This run uses the ASAP7 PDK with modified .lib files. The gates' delay, capacitance and power values were changed, so the results differ from those of the original ASAP7. The other PDK files (.lef, .gds, wire RC) are unchanged.

### config.mk
export PLATFORM = asap7
export DESIGN_NAME = instr_fetch_stage
export DESIGN_NICKNAME = d
export VERILOG_FILES = /design/src/rtl/instr_fetch_stage.sv
export SDC_FILE = /design/constraint.sdc
export NUM_CORES = 1
export LEC_CHECK = 0
export BUFFER_PORTS_ARGS = -buffer_cell BUFx2_ASAP7_75t_R
export CAP_MARGIN = 5
export CELL_PAD_IN_SITES_DETAIL_PLACEMENT = 1
export CELL_PAD_IN_SITES_GLOBAL_PLACEMENT = 1
export CORE_MARGIN = 1
export CORE_UTILIZATION = 40
export CORNER = WC
export CTS_CLUSTER_SIZE = 12
export DETAILED_ROUTE_END_ITERATION = 10
export PLACE_DENSITY_LB_ADDON = 0.25
export SYNTH_ARGS = -nofsm -noshare
export SYNTH_HDL_FRONTEND = slang
export SYNTH_SLANG_ARGS = --single-unit
export WC_NLDM_LIB_FILES = /design/modified/asap7sc7p5t_AO_RVT_SS_nldm_211120.lib /design/modified/asap7sc7p5t_INVBUF_RVT_SS_nldm_220122.lib /design/modified/asap7sc7p5t_OA_RVT_SS_nldm_211120.lib /design/modified/asap7sc7p5t_SIMPLE_RVT_SS_nldm_211120.lib /design/modified/asap7sc7p5t_SEQ_RVT_SS_nldm_220123.lib
### constraint.sdc
# times in ps, capacitances in fF
create_clock -name clk -period 810 [get_ports clk]
set_input_delay 81 -clock clk [delete_from_list [all_inputs] [get_ports clk]]
set_output_delay 81 -clock clk [all_outputs]
set_load 2 [all_outputs]
### src/rtl/instr_fetch_stage.sv
`default_nettype none
// ============================================================================
// Module   : instr_fetch_stage
// Brief    : PC-driven instruction fetch with req/ack memory port, 2-entry
//            fetch buffer toward decode, and a pc_advance strobe to step the PC.
// Revision : 1.0 - initial release
// ============================================================================
module instr_fetch_stage #(
    parameter int ADDR_W = 32,
    parameter int DATA_W = 32
) (
    input  logic              clk,
    input  logic              rst,
    input  logic [ADDR_W-1:0] pc,
    input  logic              pc_valid,
    input  logic              flush,
    output logic              pc_advance,
    output logic              imem_req,
    output logic [ADDR_W-1:0] imem_addr,
    input  logic              imem_ack,
    input  logic [DATA_W-1:0] imem_rdata,
    output logic              ifid_valid,
    input  logic              ifid_ready,
    output logic [DATA_W-1:0] ifid_instr,
    output logic [ADDR_W-1:0] ifid_pc,
    output logic [ADDR_W-1:0] ifid_pc_plus4,
    output logic              misalign_err
);

    localparam logic [1:0] S_IDLE  = 2'd0;
    localparam logic [1:0] S_REQ   = 2'd1;
    localparam logic [1:0] S_DRAIN = 2'd2;

    logic [1:0]        state_q,    state_d;
    logic              req_q,      req_d;
    logic [ADDR_W-1:0] addr_q,     addr_d;
    logic              adv_q,      adv_d;
    logic              mis_q,      mis_d;
    logic [1:0]        count_q,    count_d;
    logic              rd_ptr_q,   rd_ptr_d;
    logic              wr_ptr_q,   wr_ptr_d;
    logic [DATA_W-1:0] buf_instr_q [2];
    logic [DATA_W-1:0] buf_instr_d [2];
    logic [ADDR_W-1:0] buf_pc_q    [2];
    logic [ADDR_W-1:0] buf_pc_d    [2];

    logic w_push;
    logic w_pop;
    logic w_aligned;

    assign w_aligned = (pc[1:0] == 2'b00);
    assign w_pop     = (count_q != 2'd0) && ifid_ready;

    // Fetch sequencer. While pc_advance is high the PC has not yet stepped,
    // so the stale pc is not re-issued that cycle.
    always_comb begin
        state_d = state_q;
        req_d   = req_q;
        addr_d  = addr_q;
        adv_d   = 1'b0;
        mis_d   = mis_q;
        w_push  = 1'b0;
        case (state_q)
            S_IDLE: begin
                if (pc_valid && !w_aligned) begin
                    mis_d = 1'b1;
                end
                if (pc_valid && w_aligned && !flush && !adv_q && (count_q < 2'd2)) begin
                    req_d   = 1'b1;
                    addr_d  = pc;
                    state_d = S_REQ;
                end
            end
            S_REQ: begin
                if (imem_ack) begin
                    req_d   = 1'b0;
                    state_d = S_IDLE;
                    if (!flush) begin
                        w_push = 1'b1;
                        adv_d  = 1'b1;
                    end
                end else if (flush) begin
                    // Request must stay up until the memory acknowledges it.
                    state_d = S_DRAIN;
                end
            end
            S_DRAIN: begin
                if (imem_ack) begin
                    req_d   = 1'b0;
                    state_d = S_IDLE;
                end
            end
            default: begin
                req_d   = 1'b0;
                state_d = S_IDLE;
            end
        endcase
    end

    // Fetch buffer; flush overrides both push and pop.
    always_comb begin
        buf_instr_d = buf_instr_q;
        buf_pc_d    = buf_pc_q;
        rd_ptr_d    = rd_ptr_q;
        wr_ptr_d    = wr_ptr_q;
        count_d     = count_q;
        if (flush) begin
            rd_ptr_d = 1'b0;
            wr_ptr_d = 1'b0;
            count_d  = 2'd0;
        end else begin
            if (w_push) begin
                buf_instr_d[wr_ptr_q] = imem_rdata;
                buf_pc_d[wr_ptr_q]    = addr_q;
                wr_ptr_d              = ~wr_ptr_q;
            end
            if (w_pop) begin
                rd_ptr_d = ~rd_ptr_q;
            end
            count_d = count_q + {1'b0, w_push} - {1'b0, w_pop};
        end
    end

    always_ff @(posedge clk) begin
        if (rst) begin
            state_q        <= S_IDLE;
            req_q          <= 1'b0;
            addr_q         <= '0;
            adv_q          <= 1'b0;
            mis_q          <= 1'b0;
            count_q        <= 2'd0;
            rd_ptr_q       <= 1'b0;
            wr_ptr_q       <= 1'b0;
            buf_instr_q[0] <= '0;
            buf_instr_q[1] <= '0;
            buf_pc_q[0]    <= '0;
            buf_pc_q[1]    <= '0;
        end else begin
            state_q     <= state_d;
            req_q       <= req_d;
            addr_q      <= addr_d;
            adv_q       <= adv_d;
            mis_q       <= mis_d;
            count_q     <= count_d;
            rd_ptr_q    <= rd_ptr_d;
            wr_ptr_q    <= wr_ptr_d;
            buf_instr_q <= buf_instr_d;
            buf_pc_q    <= buf_pc_d;
        end
    end

    assign pc_advance    = adv_q;
    assign imem_req      = req_q;
    assign imem_addr     = addr_q;
    assign misalign_err  = mis_q;
    assign ifid_valid    = (count_q != 2'd0);
    // Head fields read zero when the buffer is empty.
    assign ifid_instr    = ifid_valid ? buf_instr_q[rd_ptr_q] : '0;
    assign ifid_pc       = ifid_valid ? buf_pc_q[rd_ptr_q] : '0;
    assign ifid_pc_plus4 = ifid_valid ? (buf_pc_q[rd_ptr_q] + ADDR_W'(4)) : '0;

endmodule
`default_nettype wire
### asap7_excerpts/config.mk
# From asap7/config.mk (excerpt)
# The design's config.mk overrides what is set with ?=.
export DONT_USE_CELLS          = *x1p*_ASAP7* *xp*_ASAP7*
export DONT_USE_CELLS          += SDF* ICG*
export IO_PLACER_H             ?= M4
export IO_PLACER_V             ?= M5
export PLACE_DENSITY ?= 0.60
export MIN_ROUTING_LAYER       ?= M2
export MIN_CLK_ROUTING_LAYER   ?= M4
export MAX_ROUTING_LAYER       ?= M7
### asap7_excerpts/tech.lef
# From asap7/lef/asap7_tech_1x_201209.lef (excerpt)
LAYER M1
  TYPE ROUTING ;
  DIRECTION VERTICAL ;
  PITCH 0.036 ;
  WIDTH 0.018 ;
END M1
LAYER M2
  TYPE ROUTING ;
  DIRECTION HORIZONTAL ;
  WIDTH 0.018 ;
  PITCH 0.045 0.036 ;
END M2
LAYER M3
  TYPE ROUTING ;
  DIRECTION VERTICAL ;
  PITCH 0.036 ;
  WIDTH 0.018 ;
END M3
LAYER M4
  TYPE ROUTING ;
  DIRECTION HORIZONTAL ;
  PITCH 0.048 ;
  WIDTH 0.024 ;
END M4
LAYER M5
  TYPE ROUTING ;
  DIRECTION VERTICAL ;
  PITCH 0.048 ;
  WIDTH 0.024 ;
END M5
LAYER M6
  TYPE ROUTING ;
  DIRECTION HORIZONTAL ;
  PITCH 0.064 ;
  WIDTH 0.032 ;
END M6
LAYER M7
  TYPE ROUTING ;
  DIRECTION VERTICAL ;
  PITCH 0.064 ;
  WIDTH 0.032 ;
  TYPE ROUTING ;
  DIRECTION VERTICAL ;
END M7
# From asap7/lef/asap7sc7p5t_28_R_1x_220121a.lef (excerpt)
SITE asap7sc7p5t
  CLASS CORE ;
  SIZE 0.054 BY 0.270 ;
END asap7sc7p5t
### asap7_excerpts/setRC.tcl
# From asap7/setRC.tcl (excerpt)
# kohm/um and fF/um, for estimates until the routed wires are extracted.
set_layer_rc -layer M2 -resistance 4.62311E-02 -capacitance 1.84542E-01
set_layer_rc -layer M3 -resistance 3.63251E-02 -capacitance 1.53955E-01
set_layer_rc -layer M4 -resistance 2.03083E-02 -capacitance 1.89434E-01
set_layer_rc -layer M5 -resistance 1.93005E-02 -capacitance 1.71593E-01
set_layer_rc -layer M6 -resistance 1.18619E-02 -capacitance 1.76146E-01
set_layer_rc -layer M7 -resistance 1.25311E-02 -capacitance 1.47030E-01
set_wire_rc -signal -resistance 3.23151E-02 -capacitance 1.73323E-01
set_wire_rc -clock -resistance 5.13971E-02 -capacitance 1.44549E-01
### asap7_excerpts/modified/cells.lib
/* modified .lib: these are not the original PDK's values */
/* An excerpt, not the whole library; the values are the modified ones that the flow read. It holds,
   for a selection of cell families, the type with the most instances after synthesis of the first
   run. It also covers part of the worst setup path after synthesis of the first run. Some of that
   path's arcs have their delay table, with only the index points near the path's slews and loads.
   Of an arc's conditions, only those that set its delay on the path are kept. The other tables are
   samples, cut to their first index points. Units and nominal conditions, the same in each file,
   are given once. Other cells, attributes and tables are omitted. */
/* /design/modified/asap7sc7p5t_AO_RVT_SS_nldm_211120.lib (modified) */
library (asap7sc7p5t_AO_RVT_SS_nldm_211120) {
  delay_model : table_lookup;
  capacitive_load_unit (1,ff);
  leakage_power_unit : "1pW";
  time_unit : "1ps";
  voltage_unit : "1V";
  nom_voltage : 0.63;
  lu_table_template (delay_template_7x7_x1) {
    variable_1 : input_net_transition;
    variable_2 : total_output_net_capacitance;
  }
  cell (AO21x1_ASAP7_75t_R) {
    area : 0.08748;
    leakage_power () {
      value : 2138.06;
    }
    pin (Y) {
      direction : output;
      function : "(A1 * A2) + (B)";
      max_capacitance : 46.08;
      timing () {
        related_pin : "A1";
        timing_sense : positive_unate;
        timing_type : combinational;
        cell_rise (delay_template_7x7_x1) {
          index_1 ("5, 10");
          index_2 ("0.72, 1.44");
          values ( \
            "22.8133, 27.6678", \
            "23.9807, 28.8381" \
          );
        }
      }
    }
    pin (A1) {
      direction : input;
      capacitance : 0.41675;
    }
    pin (A2) {
      direction : input;
      capacitance : 0.427884;
    }
    pin (B) {
      direction : input;
      capacitance : 0.428604;
    }
  }
}
/* /design/modified/asap7sc7p5t_INVBUF_RVT_SS_nldm_220122.lib (modified) */
library (asap7sc7p5t_INVBUF_RVT_SS_nldm_211120) {
  lu_table_template (delay_template_7x7_x1) {
    variable_1 : input_net_transition;
    variable_2 : total_output_net_capacitance;
  }
  power_lut_template (power_template_7x7_x1) {
    variable_1 : input_transition_time;
    variable_2 : total_output_net_capacitance;
  }
  cell (BUFx2_ASAP7_75t_R) {
    area : 0.0729;
    leakage_power () {
      value : 1829.32;
    }
    pin (Y) {
      direction : output;
      function : "A";
      max_capacitance : 92.16;
      timing () {
        related_pin : "A";
        timing_sense : positive_unate;
        timing_type : combinational;
        cell_fall (delay_template_7x7_x1) {
          index_1 ("80, 160");
          index_2 ("2.88, 5.76");
          values ( \
            "51.0064, 58.4426", \
            "64.6935, 72.5195" \
          );
        }
      }
      internal_power () {
        related_pin : "A";
        rise_power (power_template_7x7_x1) {
          index_1 ("5, 10, 20");
          index_2 ("1.44, 2.88, 5.76");
          values ( \
            "0.0848991, 0.088766, 0.0917922", \
            "0.0837254, 0.0874628, 0.0905212", \
            "0.0811431, 0.0843101, 0.087539" \
          );
        }
      }
    }
    pin (A) {
      direction : input;
      capacitance : 0.410265;
    }
  }
  cell (INVx1_ASAP7_75t_R) {
    area : 0.04374;
    leakage_power () {
      value : 1244.6;
    }
    pin (Y) {
      direction : output;
      function : "!A";
      max_capacitance : 46.08;
      timing () {
        related_pin : "A";
        timing_sense : negative_unate;
        timing_type : combinational;
        cell_rise (delay_template_7x7_x1) {
          index_1 ("5, 10");
          index_2 ("0.72, 1.44");
          values ( \
            "11.7245, 17.2555", \
            "13.8125, 19.3816" \
          );
        }
      }
    }
    pin (A) {
      direction : input;
      capacitance : 0.416712;
    }
  }
}
/* /design/modified/asap7sc7p5t_OA_RVT_SS_nldm_211120.lib (modified) */
library (asap7sc7p5t_OA_RVT_SS_nldm_211120) {
  lu_table_template (delay_template_7x7_x1) {
    variable_1 : input_net_transition;
    variable_2 : total_output_net_capacitance;
  }
  power_lut_template (power_template_7x7_x1) {
    variable_1 : input_transition_time;
    variable_2 : total_output_net_capacitance;
  }
  cell (OA211x2_ASAP7_75t_R) {
    area : 0.11664;
    leakage_power () {
      value : 2356.96;
    }
    pin (Y) {
      direction : output;
      function : "(A1 * B * C) + (A2 * B * C)";
      max_capacitance : 92.16;
      internal_power () {
        related_pin : "C";
        when : "(!A1 * A2 * B)";
        rise_power (power_template_7x7_x1) {
          index_1 ("5, 10");
          index_2 ("1.44, 2.88");
          values ( \
            "0.164393, 0.168701", \
            "0.16362, 0.16794" \
          );
        }
      }
    }
    pin (A1) {
      direction : input;
      capacitance : 0.447993;
    }
    pin (A2) {
      direction : input;
      capacitance : 0.476589;
    }
    pin (B) {
      direction : input;
      capacitance : 0.361293;
    }
    pin (C) {
      direction : input;
      capacitance : 0.371404;
    }
  }
  cell (OA21x2_ASAP7_75t_R) {
    area : 0.10206;
    pin (Y) {
      direction : output;
      function : "(A1 * B) + (A2 * B)";
      max_capacitance : 92.16;
      timing () {
        related_pin : "B";
        timing_sense : positive_unate;
        timing_type : combinational;
        when : "(A1 * !A2)";
        cell_fall (delay_template_7x7_x1) {
          index_1 ("20, 40, 80");
          index_2 ("1.44, 2.88");
          values ( \
            "43.7478, 50.2148", \
            "53.7384, 60.2667", \
            "68.4412, 75.3638" \
          );
        }
      }
    }
    pin (A1) {
      direction : input;
      capacitance : 0.507875;
    }
    pin (A2) {
      direction : input;
      capacitance : 0.537495;
    }
    pin (B) {
      direction : input;
      capacitance : 0.526292;
    }
  }
}
/* /design/modified/asap7sc7p5t_SIMPLE_RVT_SS_nldm_211120.lib (modified) */
library (asap7sc7p5t_SIMPLE_RVT_SS_nldm_211120) {
  lu_table_template (delay_template_7x7_x1) {
    variable_1 : input_net_transition;
    variable_2 : total_output_net_capacitance;
  }
  cell (AND2x2_ASAP7_75t_R) {
    area : 0.08748;
    leakage_power () {
      value : 3636.12;
    }
    pin (Y) {
      direction : output;
      function : "(A * B)";
      max_capacitance : 92.16;
      timing () {
        related_pin : "B";
        timing_sense : positive_unate;
        timing_type : combinational;
        cell_rise (delay_template_7x7_x1) {
          index_1 ("20, 40");
          index_2 ("1.44, 2.88");
          values ( \
            "32.5338, 38.1436", \
            "38.763, 44.3499" \
          );
        }
      }
    }
    pin (A) {
      direction : input;
      capacitance : 0.411696;
    }
    pin (B) {
      direction : input;
      capacitance : 0.451157;
    }
  }
  cell (MAJx2_ASAP7_75t_R) {
    area : 0.13122;
    leakage_power () {
      value : 2771.37;
    }
    pin (Y) {
      direction : output;
      function : "(A * B) + (A * C) + (B * C)";
      max_capacitance : 92.16;
      timing () {
        related_pin : "A";
        timing_sense : positive_unate;
        timing_type : combinational;
        cell_rise (delay_template_7x7_x1) {
          index_1 ("5, 10, 20");
          index_2 ("1.44, 2.88");
          values ( \
            "47.2479, 56.0233", \
            "49.5207, 58.2717", \
            "54.2844, 63.0161" \
          );
        }
      }
    }
    pin (A) {
      direction : input;
      capacitance : 0.528086;
    }
    pin (B) {
      direction : input;
      capacitance : 0.993918;
    }
    pin (C) {
      direction : input;
      capacitance : 0.83849;
    }
  }
  cell (NAND2x1_ASAP7_75t_R) {
    area : 0.08748;
    leakage_power () {
      value : 897.512;
    }
    pin (Y) {
      direction : output;
      function : "(!A) + (!B)";
      max_capacitance : 46.08;
      timing () {
        related_pin : "A";
        timing_sense : negative_unate;
        timing_type : combinational;
        cell_rise (delay_template_7x7_x1) {
          index_1 ("5, 10, 20");
          index_2 ("0.72, 1.44");
          values ( \
            "18.4174, 24.2573", \
            "20.4404, 26.3304", \
            "24.7931, 30.6474" \
          );
        }
      }
    }
    pin (A) {
      direction : input;
      capacitance : 0.767666;
    }
    pin (B) {
      direction : input;
      capacitance : 0.767289;
    }
  }
  cell (NOR2x1_ASAP7_75t_R) {
    area : 0.08748;
    leakage_power () {
      value : 2164.05;
    }
    pin (Y) {
      direction : output;
      function : "(!A * !B)";
      max_capacitance : 46.08;
      timing () {
        related_pin : "A";
        timing_sense : negative_unate;
        timing_type : combinational;
        cell_rise (delay_template_7x7_x1) {
          index_1 ("5, 10, 20");
          index_2 ("0.72, 1.44, 2.88");
          values ( \
            "17.8492, 23.8013, 35.5757", \
            "19.9383, 25.9346, 37.7573", \
            "23.5548, 29.5959, 41.4906" \
          );
        }
      }
    }
    pin (A) {
      direction : input;
      capacitance : 0.949607;
    }
    pin (B) {
      direction : input;
      capacitance : 0.965211;
    }
  }
  cell (OR3x1_ASAP7_75t_R) {
    area : 0.08748;
    leakage_power () {
      value : 1634.37;
    }
    pin (Y) {
      direction : output;
      function : "(A) + (B) + (C)";
      max_capacitance : 46.08;
      timing () {
        related_pin : "A";
        timing_sense : positive_unate;
        timing_type : combinational;
        cell_fall (delay_template_7x7_x1) {
          index_1 ("20, 40, 80");
          index_2 ("0.72, 1.44, 2.88");
          values ( \
            "49.2784, 55.5769, 65.8601", \
            "55.5983, 61.8577, 72.1468", \
            "66.3335, 73.1206, 83.6427" \
          );
        }
      }
    }
    pin (A) {
      direction : input;
      capacitance : 0.400901;
    }
    pin (B) {
      direction : input;
      capacitance : 0.372959;
    }
    pin (C) {
      direction : input;
      capacitance : 0.37334;
    }
  }
  cell (XOR2x2_ASAP7_75t_R) {
    area : 0.16038;
    leakage_power () {
      value : 4673.97;
    }
    pin (Y) {
      direction : output;
      function : "(A * !B) + (!A * B)";
      max_capacitance : 92.16;
      timing () {
        related_pin : "B";
        timing_sense : negative_unate;
        timing_type : combinational;
        when : "A";
        cell_rise (delay_template_7x7_x1) {
          index_1 ("20, 40");
          index_2 ("1.44, 2.88");
          values ( \
            "81.0034, 90.0977", \
            "91.0986, 100.168" \
          );
        }
      }
    }
    pin (A) {
      direction : input;
      capacitance : 0.804892;
    }
    pin (B) {
      direction : input;
      capacitance : 0.856098;
    }
  }
}
/* /design/modified/asap7sc7p5t_SEQ_RVT_SS_nldm_220123.lib (modified) */
library (asap7sc7p5t_SEQ_RVT_SS_nldm_220123) {
  lu_table_template (delay_template_7x7) {
    variable_1 : input_net_transition;
    variable_2 : total_output_net_capacitance;
  }
  power_lut_template (passive_power_template_7x1) {
    variable_1 : input_transition_time;
  }
  cell (DFFHQNx1_ASAP7_75t_R) {
    area : 0.2916;
    leakage_power () {
      value : 3368.62;
    }
    pin (QN) {
      direction : output;
      function : "IQN";
      max_capacitance : 46.08;
      timing () {
        related_pin : "CLK";
        timing_sense : non_unate;
        timing_type : rising_edge;
        cell_fall (delay_template_7x7) {
          index_1 ("5, 10");
          index_2 ("2.88, 5.76, 11.52");
          values ( \
            "150.85, 182.646, 234.749", \
            "153.892, 185.697, 237.791" \
          );
        }
      }
    }
    pin (CLK) {
      direction : input;
      capacitance : 0.446638;
      internal_power () {
        when : "(!D * !QN)";
        fall_power (passive_power_template_7x1) {
          index_1 ("5, 10, 20");
          values ( \
            "0.34299, 0.341391, 0.338278" \
          );
        }
      }
    }
    pin (D) {
      direction : input;
      capacitance : 0.524726;
    }
    ff (IQN,IQNN) {
      clocked_on : "CLK";
      next_state : "!D";
    }
  }
}
The following results are with the modified .lib, not the original.
# == Yosys cells after proc, flatten, opt, wreduce, memory -nomap -nowiden ==
# Cells that the tools add are included.
# totals
reg_bits,169
inputBits,70
out_inout_bits,132
# op_classes
reduce_logical,20
addsub,3
n_lt_le_gt_ge,4
n_bitwise,5
mux,24
n_eq_ne,6
# op_table
operator,n
2-to-1 mux 32 bit,10
bitwise mux 64 bit,2
adder 32 x 3 -> 32 bit (second input constant),1
demux 32 bit (select 1 bit),1
2-to-1 mux 2 bit,4
AND reduction 2 bit,4
logical AND 1 bit,7
one-hot mux 2 bit (3 select lines),1
2-to-1 mux 1 bit,5
greater-or-equal comparator 2 bit (second input constant),2
zero test 2 bit,2
!= test 2 bit (second input constant),2
NOT 1 -> 2 bit,2
OR reduction 2 bit,2
zero test 1 bit,3
!= test 3 bit (second input constant),1
NOT 1 bit,3
AND reduction 3 bit,1
adder 2 x 1 -> 2 bit,1
equality test 2 x 1 -> 1 bit (second input constant),1
equality test 2 bit (second input constant),1
less-than comparator 2 x 1 -> 1 bit (second input constant),1
less-than comparator 2 bit (second input constant),1
!= test 2 x 1 -> 1 bit (second input constant),1
other kinds (3),3

# == Depth between registers and ports, before layout ==
# Gate-level depths: netlist of the first run.
# depth
depth_word,7
mapped_depth,9

# == Worst setup path before layout of the first run ==
# Ideal clock, no wire load.
# synth_path
kind,flip-flop to output port
start,register rd_ptr_q
end,output ifid_pc_plus4[29]
path_buffers,1
setup_slack_ps,132.8
path_stages_with_launch,8
arrival_time_ps,596.2
t_required_ps,729.0
path_cell_list,DFFHQNx1 > BUFx2 > OR3x1 > OA21x2 > OR5x1 > OR4x1 > XOR2x2 > AND2x2
# synth_between
elab_chain_len,6
# synth_lines
element,line_no,rtl
"start, declared",40,"logic rd_ptr_q, rd_ptr_d;"
"start signal, assigned",145,rd_ptr_q <= rd_ptr_d;
NOT 1 -> 2 bit (not written as such),160,assign ifid_pc_plus4 = ifid_valid ? (buf_pc_q[rd_ptr_q] + ADDR_W'(4)) : '0;
2-to-1 mux 32 bit (not written as such) (3 in a row),160,
adder 32 x 3 -> 32 bit,160,
2-to-1 mux 32 bit,160,
"end, declared",26,"output logic [ADDR_W-1:0] ifid_pc_plus4,"
# Every way passes these cells. The select of a mux whose other input is x is not followed.

# == Worst setup path after layout of the first run ==
# layout_path
start,register rd_ptr_q
end,output ifid_pc_plus4[19]
# Same word-level chain as after synthesis.

# == Cells and area after synthesis of the first run, for the excerpt's cell types ==
# synth_cell_usage
cell_type,n,total_area_um2
BUFx2,282,20.558
OA211x2,195,22.745
DFFHQNx1,169,49.280
NAND2x1,165,14.434
INVx1,82,3.587
OR3x1,67,5.861
AND2x2,63,5.511
NOR2x1,40,3.499
AO21x1,34,2.974
XOR2x2,16,2.566
OA21x2,16,1.633
MAJx2,1,0.131
types not in the excerpt (15),80,9.229
all cells,1210,142.009

# == Slew, load and delay along the worst setup path after synthesis of the first run ==
# Ideal clock, no wire load.
# synth_path_start
kind,flip-flop to output port
launch_clock_arrival_ps,0.0
# synth_path_arcs
cell_type,arc,edges,in_slew_ps,load_fF,cell_delay_ps
DFFHQNx1,CLK to QN,rise to fall,0.0,3.63,156.0
BUFx2,A to Y,fall to fall,103.3,4.02,58.0
OR3x1,A to Y,fall to fall,27.8,0.52,50.0
OA21x2,B to Y,fall to fall,21.2,0.69,41.0
OR5x1,D to Y,fall to fall,21.1,2.93,104.2
OR4x1,B to Y,fall to fall,56.2,0.85,73.6
XOR2x2,B to Y,fall to rise,27.7,0.45,78.7
AND2x2,B to Y,rise to rise,20.3,2.00,34.8
# synth_path_end
arrival_time_ps,596.2
t_required_ps,729.0
setup_slack_ps,132.8

The following results are with the modified .lib, not the original.
==> key figures, run 1 <==
Finish
  – P&R area growth vs syn: 7.875%
  – ANT cells: 0
  – Register area: 49.34 um2
  – Area of the multi-input gates: ~70 um2
  – Final #Nets: 1267
  – Final instance area: 153.2 um2
  – Layout cell share with drive strength beyond 1: 50.41%
  – Fillers: 2250

Global route
  – Vias in the first global route: between 9k and 10k
  – Largest net degree at the start of global routing: 85
  – Global-route wire length before repair: just under 5000 um
  – Total congestion overflow: 0
  – GRT Total Usage: roughly 8.7%

Clock network
  – Clk slew on worst S/H paths: 22 ps
  – Max Root-Sink Buffers: 2
  – H-tree Lvls: 4
  – Clock Sink Count: approximately 170
  – CTS tree: done
  – TritonCTS buffer count: 17
  – Worst-skew pair later-pin latency: 107 ps
  – Clk root buf: BUFx4

Detailed routing
  – Routed wire length: 3187 um
  – DR iter-0 viols: 232
  – Routed vias: 9900
  – Vias per inst: 7.344
  – Router iterations before antenna repair: 4
  – Final ANT Viol Nets: 0
  – WL per Instance: 2.364 um
  – Wl on M2: about 1400 um
  – Post-route DRC violation count: 0
  – Wire length on M3: 1456 um
  – Routed wl M4: 228 um

Logic synthesis
  – Syn Inst Count: roughly 1.2k
  – Yosys reg bits: roughly 170
  – Syn nets: approximately 1.3k
  – Post-synthesis sequential area ratio: between 30% and 40%
  – Post-synth top area cell: DFFHQNx1
  – Post-synthesis adder-cell area fraction: 0.09240%
  – Synth warn: 1
  – Post-Syn Area per Cell: approximately 0.12 um2
  – Compound-cell area share of the yosys netlist: 20.79%
  – Ys async rst share: 0%
  – Most frequent cell after synthesis: BUFx2
  – Main combinational cell family by area after synthesis: simple AND/OR/NAND/NOR gates
  – Top cell type's share of synthesized area: 34.70%
  – Xor/xnor share of the synthesized area: 3.060%
  – Top_reg_cell synth: DFFHQNx1
  – List of most frequent post-synthesis cells: 282 x BUFx2, 195 x OA211x2, 169 x DFFHQNx1
  – Cell variety after synth: 27
  – Simple-gate share of the synthesized area: 24.31%
  – Leading post-synthesis cells by cell area: DFFHQNx1 35%, OA211x2 16%, BUFx2 14%
  – Synth Cell Area: 142.0 um2

Die
  – Die width: 20.84 um
  – Core area: ~350 um2
  – Die Area: approximately 430 um2
  – I/O Pins: 202
  – Starting Density: 40.56%
  – Die Span Y: ~21 um
  – Row Count: 69

Timing
  – Crit share post-route: 107.5%
  – Fmax: 1.148 GHz
  – Final worst-path setup slack: -60.77 ps
  – Final Critical Period: 870.8 ps
  – Final Max Tran Viols: 0
  – Skew final: 7.487 ps
  – Count of final setup violators: 19
  – Max-Slew Margin vs Limit: between 20 and 30%
  – Slew @ Worst Pin: 231.4 ps
  – RSZ-0062 raised after global routing: true
  – Final hold violations: 0

Place
  – Routability cong.: 0.5429
  – Post-DP HPWL: approximately 2200 um
  – I/O Buffers: 201
  – DP Area: 142.8 um2

Critical path
  – Critical path required time: about 730 ps
  – CP max FO: 5
  – Worst Setup Start Kind: register
  – Crit end category: output pin
  – Setup slack, reg-to-reg: 199 ps
  – CP arrival: around 790 ps
  – Setup CP Type: register to output pin

Min path
  – Hold crit path type: primary input to register

Run
  – Max Cap Viol: 0

Power
  – Pleak: 2711 nW
  – Design Power: 0.3068 mW
  – Pwr dens: 2003 mW/mm2
  – Peak VDD IR: 0.0007952 V

Outcome
  – Violated checks: setup timing
  – Status: finished, violations left
## final cells by class
cell class	count	share of cell area (%)
clock buffer	24	2.998
clock inverter	8	1.085
inverter	83	2.484
multi-input combinational	676	44.82
sequential	169	32.21
tap	138	2.627
timing repair buffer	250	13.78
## timing repair
item,in CTS,in global routing
hold buffers,2,0
gates cloned,2,0
hold endpoints to repair,3,0
endpoints found under the setup margin,20,21
setup buffers,7,15
resized for setup,23,27
pin swaps,22,26
## state kept, by name, summed over array words and instances, names as in the netlist
name and count:
count_q 2, imem_addr 32, misalign_err 1, rd_ptr_q 1, buf_pc_q 64, pc_advance 1
state_q 2, wr_ptr_q 1, imem_req 1, buf_instr_q 64
## layer usage
metal | vias up | share of wire, % | global-route usage [%]
M1 | 3847 | - | -
M3 | 459 | 46 | 16.31
M6 | 0 | 0 | 0
M2 | 5462 | 44 | 21.11
M4 | 132 | 7.2 | 2.851
M5 | 0 | 3.5 | 2.465
M7 | - | 0 | 0
## layout by cell type (no fill, tap or decap), types with 7 or more instances in the layout
master / instances
OR2x2: 16
AND3x1: 7
XNOR2x2: 10
INVx1: 80
XOR2x2: 16
BUFx2: 185
BUFx10: 16
OA211x2: 195
OA21x2: 16
NAND2x1: 165
AO21x1: 34
BUFx3: 34
BUFx6f: 29
OR3x1: 67
OR4x1: 17
DFFHQNx1: 167
NOR2x1: 38
AND2x2: 63
## kinds of logic after synthesis
kind of cell               after synthesis
xor gates and xnor gates                27
buffers and inverters                  365
adders and majority gates                1
and+or+nand+nor                        387
DFF                                    169
AOI/OAI and AO/OA                      261
## stage by stage
stage	util (%)	TNS, ps	instances	hold WS [ps]	setup WS [ps]
global placement	40.80	0	1291	113.3	55.43
floorplan	-	0	1210	84.76	132.8
CTS	43.15	-694.0	1334	6.833	-60.27
detailed placement	40.80	0	1291	115.1	46.90
global route	43.76	-1059	1348	7.213	-80.58
finish	43.76	-587.8	1348	13.15	-60.77
## worst max-delay path: stages (launching register included)
cell and delay, ps:
DFFHQNx3 181, BUFx6f 41, BUFx6f 24, OR4x1 57
OA31x2 63, OR4x1 96, OR5x1 87, XOR2x2 81
AND2x2 32, BUFx6f 22
## power by group
| part | switching [mW] | total, mW | internal (mW) |
|---|---|---|---|
| clock | 0.0726 | 0.135 | 0.0620 |
| sequential | 0.00126 | 0.152 | 0.151 |
| combinational | 0.00974 | 0.0198 | 0.00797 |
## path summary, 6_finish.rpt
| path | cells after the start | from | to |
|---|---|---|---|
| max | 9 | rd_ptr_q$_SDFFE_PP0P_ | ifid_pc_plus4[19] |
| min | 3 | ifid_ready | count_q[1]$_SDFF_PP0_ |
| max reg2reg | 7 | state_q[1]$_SDFFE_PP0P_ | buf_instr_q[60]$_SDFFE_PP0P_ |
| min reg2reg | 2 | imem_addr[1]$_SDFFE_PP0P_ | imem_addr[1]$_SDFFE_PP0P_ |
(Power assumes the default switching activity.)
==> run 2: changes to the inputs <==
--- a/config.mk
+++ b/config.mk
@@ -15,6 +15,7 @@
 export CTS_CLUSTER_SIZE = 12
 export DETAILED_ROUTE_END_ITERATION = 10
 export PLACE_DENSITY_LB_ADDON = 0.25
+export RECOVER_POWER = 100
 export SYNTH_ARGS = -nofsm -noshare
 export SYNTH_HDL_FRONTEND = slang
 export SYNTH_SLANG_ARGS = --single-unit
The following results are with the modified .lib, not the original.
==> run 2 against run 1 <==
The flow finishes with violations (slew limit, setup timing). Clock power hardly changed. Power about the same. Non-clock buffer count is the same. Combinational power about the same. First-iteration DRC count down 9.5%. Register-to-register slack worse by 110 ps. Highest routed layer unchanged. Critical path depth unchanged. Utilization decreased by 0.096 points.
==> key figures, run 2 (synthesis results as in run 1) <==
Detailed routing
  – Vias per inst: 7.325 (was 7.344)
  – Routed wl M4: 222 um (was 228 um)
  – WL per Instance: 2.372 um (was 2.364 um)
  – Routed vias: 9874 (was 9900)
  – Router iterations before antenna repair: 4 (unchanged)
  – Routed wire length: 3197 um (was 3187 um)
  – Wire length on M3: 1462 um (was 1456 um)
  – DR iter-0 viols: 210 (was 232)
  – Max Used Layer: M5 (unchanged)
  – Post-route DRC violation count: 0 (unchanged)
  – Wl on M2: 1398 um (was 1389 um)
  – Final ANT Viol Nets: 0 (unchanged)

Place
  – Routability cong.: 0.5429 (unchanged)
  – I/O Buffers: 201 (unchanged)
  – DP Cell Count: 1291 (unchanged)
  – Dpl ws: 46.90 ps (unchanged)
  – Post-DP HPWL: 2170 um (unchanged)
  – DP Area: 142.8 um2 (unchanged)

Die
  – Starting Density: 40.56% (unchanged)
  – I/O Pins: 202 (unchanged)
  – Die width: 20.84 um (unchanged)
  – Die Area: 434.4 um2 (unchanged)
  – Row Count: 69 (unchanged)
  – Die Span Y: 20.84 um (unchanged)
  – Core area: 350.1 um2 (unchanged)

Finish
  – Final instance area: 152.9 um2 (was 153.2 um2)
  – ANT cells: 0 (unchanged)
  – Most frequent cells in the layout: 195 x OA211x2, 192 x BUFx2, 167 x DFFHQNx1 (was 195 x OA211x2, 185 x BUFx2, 167 x DFFHQNx1)
  – P&R area growth vs syn: 7.639% (was 7.875%)
  – Final #Nets: 1267 (unchanged)
  – Layout Cells excl Fill: 1348 (unchanged)
  – Commonest non-fill, non-tap cell in the layout: OA211x2 (unchanged)
  – Fillers: 2251 (was 2250)
  – Layout cell share with drive strength beyond 1: 50.41% (unchanged)

Outcome
  – Violated checks: slew limit, setup timing (was setup timing)
  – Status: finished, violations left (unchanged)

Critical path
  – Crit path max-delay cell type: DFFHQNx3 (unchanged)
  – Family with the most delay on the worst path: simple AND/OR/NAND/NOR gates (unchanged)
  – Capturing point of the worst reg2reg path: buf_pc_q[43]$_SDFFE_PP0P_ (was buf_instr_q[60]$_SDFFE_PP0P_)
  – Crit end category: output pin (unchanged)
  – FF-to-FF path depth: 6 (was 7)
  – Worst Setup Start Kind: register (unchanged)
  – CP peak stage delay: 181 ps (about the same)
  – Most used cell along the critical path: BUFx6f (unchanged)
  – Worst path depth: 9 (unchanged)
  – CP arrival: 790 ps (about the same)
  – Setup slack, reg-to-reg: 87 ps (was 199 ps)
  – Critical path required time: 729 ps (about the same)
  – Setup CP Type: register to output pin (unchanged)
  – Bufs and invs on worst path: 3 (unchanged)
  – Crit-path cells: BUFx6f -> BUFx6f -> OR4x1 -> OA31x2 -> OR4x1 -> OR5x1 -> XOR2x2 -> AND2x2 -> BUFx6f (unchanged)
  – R2R Path Start: state_q[1]$_SDFFE_PP0P_ (unchanged)
  – CP max FO: 5 (unchanged)

Power
  – Pleak: 2698 nW (was 2711 nW)
  – Peak VDD IR: 0.0008008 V (was 0.0007952 V)
  – Design Power: 0.3071 mW (was 0.3068 mW)
  – Pwr dens: 2009 mW/mm2 (was 2003 mW/mm2)

Min path
  – Hold crit path type: primary input to register (unchanged)
  – Worst Hold Endpoint: count_q[1]$_SDFF_PP0_ (unchanged)
  – Hold path start: ifid_ready (unchanged)
  – Hold path cells: 3 (unchanged)

Timing
  – Final hold violations: 0 (unchanged)
  – Max-Slew Margin vs Limit: -16.44% (was 27.69%)
  – Final Critical Period: 870.6 ps (was 870.8 ps)
  – Crit share post-route: 107.5% (about the same)
  – Fmax: 1.149 GHz (was 1.148 GHz)
  – TNS Setup: -592.7 ps (was -587.8 ps)
  – Final Max Tran Viols: 128 (was 0)
  – RSZ-0062 raised after global routing: true (unchanged)
  – Count of final setup violators: 19 (unchanged)
  – Final worst-path setup slack: -60.61 ps (was -60.77 ps)
  – Slew @ Worst Pin: 372.6 ps (was 231.4 ps)
  – Skew final: 7.678 ps (was 7.487 ps)

Global route
  – Global-route wire length before repair: 4852 um (unchanged)
  – Vias in the first global route: 9195 (unchanged)
  – Total congestion overflow: 0 (unchanged)
  – Largest net degree at the start of global routing: 85 (unchanged)
  – GRT Total Usage: 8.728% (unchanged)

Run
  – Max Cap Viol: 0 (unchanged)

Clock network
  – Clk slew on worst S/H paths: 22 ps (about the same)
  – Max Root-Sink Buffers: 2 (unchanged)
  – TritonCTS buffer count: 17 (unchanged)
  – CTS tree: done (unchanged)
  – H-tree Lvls: 4 (unchanged)
  – Clk root buf: BUFx4 (unchanged)
  – Clock Sink Count: 169 (unchanged)
  – Worst-skew pair later-pin latency: 106 ps (was 107 ps)
## run 2: worst max-delay path by stage
stage | start | endpoint
2_1_floorplan | rd_ptr_q$_SDFFE_PP0P_ | ifid_pc_plus4[29]
3_3_place_gp | rd_ptr_q$_SDFFE_PP0P_ | ifid_pc_plus4[23]
3_5_place_dp | rd_ptr_q$_SDFFE_PP0P_ | ifid_pc_plus4[23]
4_1_cts | rd_ptr_q$_SDFFE_PP0P_ | ifid_pc_plus4[27]
5_1_grt | rd_ptr_q$_SDFFE_PP0P_ | ifid_pc_plus4[19]
6_report | rd_ptr_q$_SDFFE_PP0P_ | ifid_pc_plus4[19]
## run 2: worst reg2reg max path: stages, from the launching register on
cell and delay (ps):
DFFHQNx1 169, INVx1 51, OR4x1 60, INVx1 39
NAND2x1 32, BUFx2 179, OA211x2 151
## run 2: layout make-up
cell class	count	area, um2	share of cell area, %
Clock inverter	8	1.662	1.087
Tap cell	138	4.024	2.633
Sequential cell	169	49.34	32.28
Clock buffer	24	4.593	3.005
Timing Repair Buffer	250	20.78	13.59
Multi-Input combinational cell	676	68.66	44.92
Inverter	83	3.805	2.490
## run 2: stage by stage
step | util [%] | hold WS [ps]
floorplan | - | 84.76
global placement | 40.80 | 113.3
detailed placement | 40.80 | 115.1
CTS | 43.15 | 6.833
global route | 43.66 | 7.213
finish | 43.66 | 12.85
## run 2: metal layers
layer	global-route usage [%]	up-vias
M5	2.465	0
M4	2.851	136
M6	0	0
M3	16.31	435
M7	0	-
M1	-	3846
M2	21.11	5457
## run 2: power by group
part	total, mW	internal (mW)	switching [mW]
registers	0.152	0.151	0.00126
logic	0.0200	0.00812	0.00973
clock network	0.135	0.0620	0.0728
total	0.307	0.221	0.0838
## run 2: what timing repair did
action,in CTS,in global routing
pin swaps,22,26
setup buffers,7,15
cloned,2,0
endpoints found under the setup margin,20,21
hold endpoints to repair,3,0
hold buffers,2,0
resized for setup,23,27
==> run 3: changes to the inputs <==
--- a/config.mk
+++ b/config.mk
@@ -5,17 +5,18 @@
 export SDC_FILE = /design/constraint.sdc
 export NUM_CORES = 1
 export LEC_CHECK = 0
-export BUFFER_PORTS_ARGS = -buffer_cell BUFx2_ASAP7_75t_R
 export CAP_MARGIN = 5
 export CELL_PAD_IN_SITES_DETAIL_PLACEMENT = 1
 export CELL_PAD_IN_SITES_GLOBAL_PLACEMENT = 1
-export CORE_MARGIN = 1
+export CORE_MARGIN = 2
 export CORE_UTILIZATION = 40
 export CORNER = WC
 export CTS_CLUSTER_SIZE = 12
 export DETAILED_ROUTE_END_ITERATION = 10
+export DONT_BUFFER_PORTS = 1
 export PLACE_DENSITY_LB_ADDON = 0.25
 export RECOVER_POWER = 100
+export SLEW_MARGIN = 5
 export SYNTH_ARGS = -nofsm -noshare
 export SYNTH_HDL_FRONTEND = slang
 export SYNTH_SLANG_ARGS = --single-unit
The following results are with the modified .lib, not the original.
==> run 3 against run 2 <==
The run still ends with slew limit, setup timing unresolved. Utilization decreased by 2.8 points. Clock power up 4%. Critical endpoint unchanged. Fmax rose by 3.3%. Count of clock-buffer cells in the layout unchanged. Wire length grew 10%. Critical path depth is 1 lower. Combinational power decreased by 9%. Die area up 20%.
==> key figures, run 3 (synthesis results as in run 1) <==
Clock network
  – TritonCTS buffer count: 17 (unchanged)
  – Clk slew on worst S/H paths: 22 ps (about the same)
  – H-tree Lvls: 4 (unchanged)
  – Clock Sink Count: 169 (unchanged)
  – CTS tree: done (unchanged)
  – Max Root-Sink Buffers: 2 (unchanged)
  – Clk root buf: BUFx4 (unchanged)
  – Worst-skew pair later-pin latency: 108 ps (was 106 ps)

Die
  – Core area: 349.1 um2 (was 350.1 um2)
  – Row Count: 69 (unchanged)
  – Die Area: 521.8 um2 (was 434.4 um2)
  – Die width: 22.84 um (was 20.84 um)
  – Starting Density: 40.68% (was 40.56%)
  – I/O Pins: 202 (unchanged)
  – Die Span Y: 22.84 um (was 20.84 um)

Finish
  – Most frequent cells in the layout: 195 x OA211x2, 167 x DFFHQNx1, 165 x NAND2x1 (was 195 x OA211x2, 192 x BUFx2, 167 x DFFHQNx1)
  – Layout cell share with drive strength beyond 1: 44.27% (was 50.41%)
  – Commonest non-fill, non-tap cell in the layout: OA211x2 (unchanged)
  – Final #Nets: 1130 (was 1267)
  – Layout Utilization: 40.86% (was 43.66%)
  – ANT cells: 0 (unchanged)
  – P&R area growth vs syn: 0.4415% (was 7.639%)
  – Fillers: 2135 (was 2251)

Critical path
  – CP arrival: 762 ps (was 790 ps)
  – Capturing point of the worst reg2reg path: buf_instr_q[49]$_SDFFE_PP0P_ (was buf_pc_q[43]$_SDFFE_PP0P_)
  – CP peak stage delay: 175 ps (was 181 ps)
  – Crit end category: output pin (unchanged)
  – Worst Setup Start Kind: register (unchanged)
  – Bufs and invs on worst path: 2 (was 3)
  – Setup slack, reg-to-reg: 91 ps (was 87 ps)
  – Critical path required time: 729 ps (about the same)
  – Crit path max-delay cell type: DFFHQNx3 (unchanged)
  – Crit-path cells: BUFx6f -> BUFx12f -> OR4x1 -> OA31x2 -> OR4x2 -> OR5x1 -> XOR2x2 -> AND2x4 (was BUFx6f -> BUFx6f -> OR4x1 -> OA31x2 -> OR4x1 -> OR5x1 -> XOR2x2 -> AND2x2 -> BUFx6f)
  – FF-to-FF path depth: 6 (unchanged)
  – Family with the most delay on the worst path: simple AND/OR/NAND/NOR gates (unchanged)
  – Setup CP Type: register to output pin (unchanged)
  – CP max FO: 6 (was 5)
  – R2R Path Start: state_q[1]$_SDFFE_PP0P_ (unchanged)

Detailed routing
  – Vias per inst: 7.941 (was 7.325)
  – Final ANT Viol Nets: 0 (unchanged)
  – Router iterations before antenna repair: 4 (unchanged)
  – Routed wire length: 3530 um (was 3197 um)
  – Post-route DRC violation count: 0 (unchanged)
  – DR iter-0 viols: 223 (was 210)
  – WL per Instance: 2.915 um (was 2.372 um)
  – Routed vias: 9617 (was 9874)

Min path
  – Hold path start: imem_ack (was ifid_ready)
  – Worst Hold Endpoint: state_q[1]$_SDFFE_PP0P_ (was count_q[1]$_SDFF_PP0_)
  – Hold path cells: 4 (was 3)
  – Hold crit path type: primary input to register (unchanged)

Power
  – Peak VDD IR: 0.001148 V (was 0.0008008 V)
  – Power Internal: 0.2244 mW (was 0.2206 mW)
  – Switching power: 0.08442 mW (was 0.08376 mW)
  – Logic pwr share: 5.9% (was 6.5%)
  – Clk network pwr share: 45.2% (was 43.9%)
  – Sequential share of power: 48.9% (was 49.6%)
  – Pleak: 2394 nW (was 2698 nW)
  – Sw frac: 27.13% (was 27.28%)
  – Pwr dens: 2182 mW/mm2 (was 2009 mW/mm2)

Timing
  – Worst hold slack: 9.720 ps (was 12.85 ps)
  – Final Max Tran Viols: 192 (was 128)
  – Crit share post-route: 104.0% (was 107.5%)
  – Max-Slew Margin vs Limit: -18.78% (was -16.44%)
  – Count of final setup violators: 14 (was 19)
  – Final worst-path setup slack: -32.70 ps (was -60.61 ps)
  – Final hold violations: 0 (unchanged)
  – Skew final: 7.838 ps (was 7.678 ps)
  – Fmax: 1.187 GHz (was 1.149 GHz)
  – RSZ-0062 raised after global routing: true (unchanged)
  – Final Critical Period: 842.7 ps (was 870.6 ps)
  – Slew @ Worst Pin: 380.1 ps (was 372.6 ps)

Global route
  – Largest net degree at the start of global routing: 91 (was 85)
  – Total congestion overflow: 0 (unchanged)
  – GRT Total Usage: 7.793% (was 8.728%)
  – Global-route wire length before repair: 5139 um (was 4852 um)
  – Vias in the first global route: 8561 (was 9195)

Place
  – Dpl ws: 19.63 ps (was 46.90 ps)
  – I/O Buffers: 0 (was 201)
  – Routability cong.: 0.5482 (was 0.5429)
  – Post-DP HPWL: 2346 um (was 2170 um)

Run
  – Max Cap Viol: 0 (unchanged)

Outcome
  – Status: finished, violations left (unchanged)
  – Violated checks: slew limit, setup timing (unchanged)
-- run 3: timing repair --
item	in CTS	in global routing
endpoints found under the hold margin	30	39
gates resized for setup	29	8
setup buffers	13	8
setup endpoints to repair	22	21
hold buffers	32	39
pin swaps	34	18
cloned	3	0
-- run 3: tightest hold or removal path, cell delays in order --
cell and delay [ps]:
BUFx2 18, OR3x1 21, BUFx2 21, INVx1 10
-- run 3: layout make-up --
cell class                 count  area (um2)  share of cell area [%]
timing repair buffer         113       9.229                   6.470
tap                          138       4.024                   2.821
clock inverter                 8       1.458                   1.022
sequential                   169       49.34                   34.59
inverter                      83       3.820                   2.678
multi-input combinational    676       69.85                   48.97
clock buffer                  24       4.913                   3.445
-- run 3: per-layer routing --
layer  track usage [%]  routed length, um
M7                   0                  0
M6                   0                  0
M5               2.733                148
M4               4.226                379
M3               13.81               1532
M2               17.60               1470
-- run 3: power by group through the flow --
stage | clock network, mW | registers, mW | logic [mW]
final | 0.141 | 0.152 | 0.0182
after global routing | 0.149 | 0.152 | 0.0194
after CTS | 0.143 | 0.152 | 0.0163
after detailed placement | 0 | 0.157 | 0.0146
after global placement | 0 | 0.157 | 0.0146
after floorplan | 0 | 0.157 | 0.0146
-- run 3: how the worst max path moves through the flow --
stage                                from                end  cells past startpoint
finish              rd_ptr_q$_SDFFE_PP0P_  ifid_pc_plus4[19]                      8
global route        rd_ptr_q$_SDFFE_PP0P_  ifid_pc_plus4[19]                      8
CTS                 rd_ptr_q$_SDFFE_PP0P_  ifid_pc_plus4[19]                      8
detailed placement  rd_ptr_q$_SDFFE_PP0P_  ifid_pc_plus4[19]                      8
global placement    rd_ptr_q$_SDFFE_PP0P_  ifid_pc_plus4[19]                      8
floorplan           rd_ptr_q$_SDFFE_PP0P_  ifid_pc_plus4[29]                      7
-- run 3: through the flow --
stage / instance area, um2 / power [mW] / cells / setup TNS, ps
after floorplan: 142.0 / 0.1716 / 1210 / 0
after global placement: 127.6 / 0.1717 / 1085 / 0
after detailed placement: 127.6 / 0.1717 / 1085 / 0
after global routing: 142.6 / 0.3207 / 1211 / -639.1
after CTS: 139.3 / 0.3117 / 1165 / -353.9
final: 142.6 / 0.3112 / 1211 / -283.0
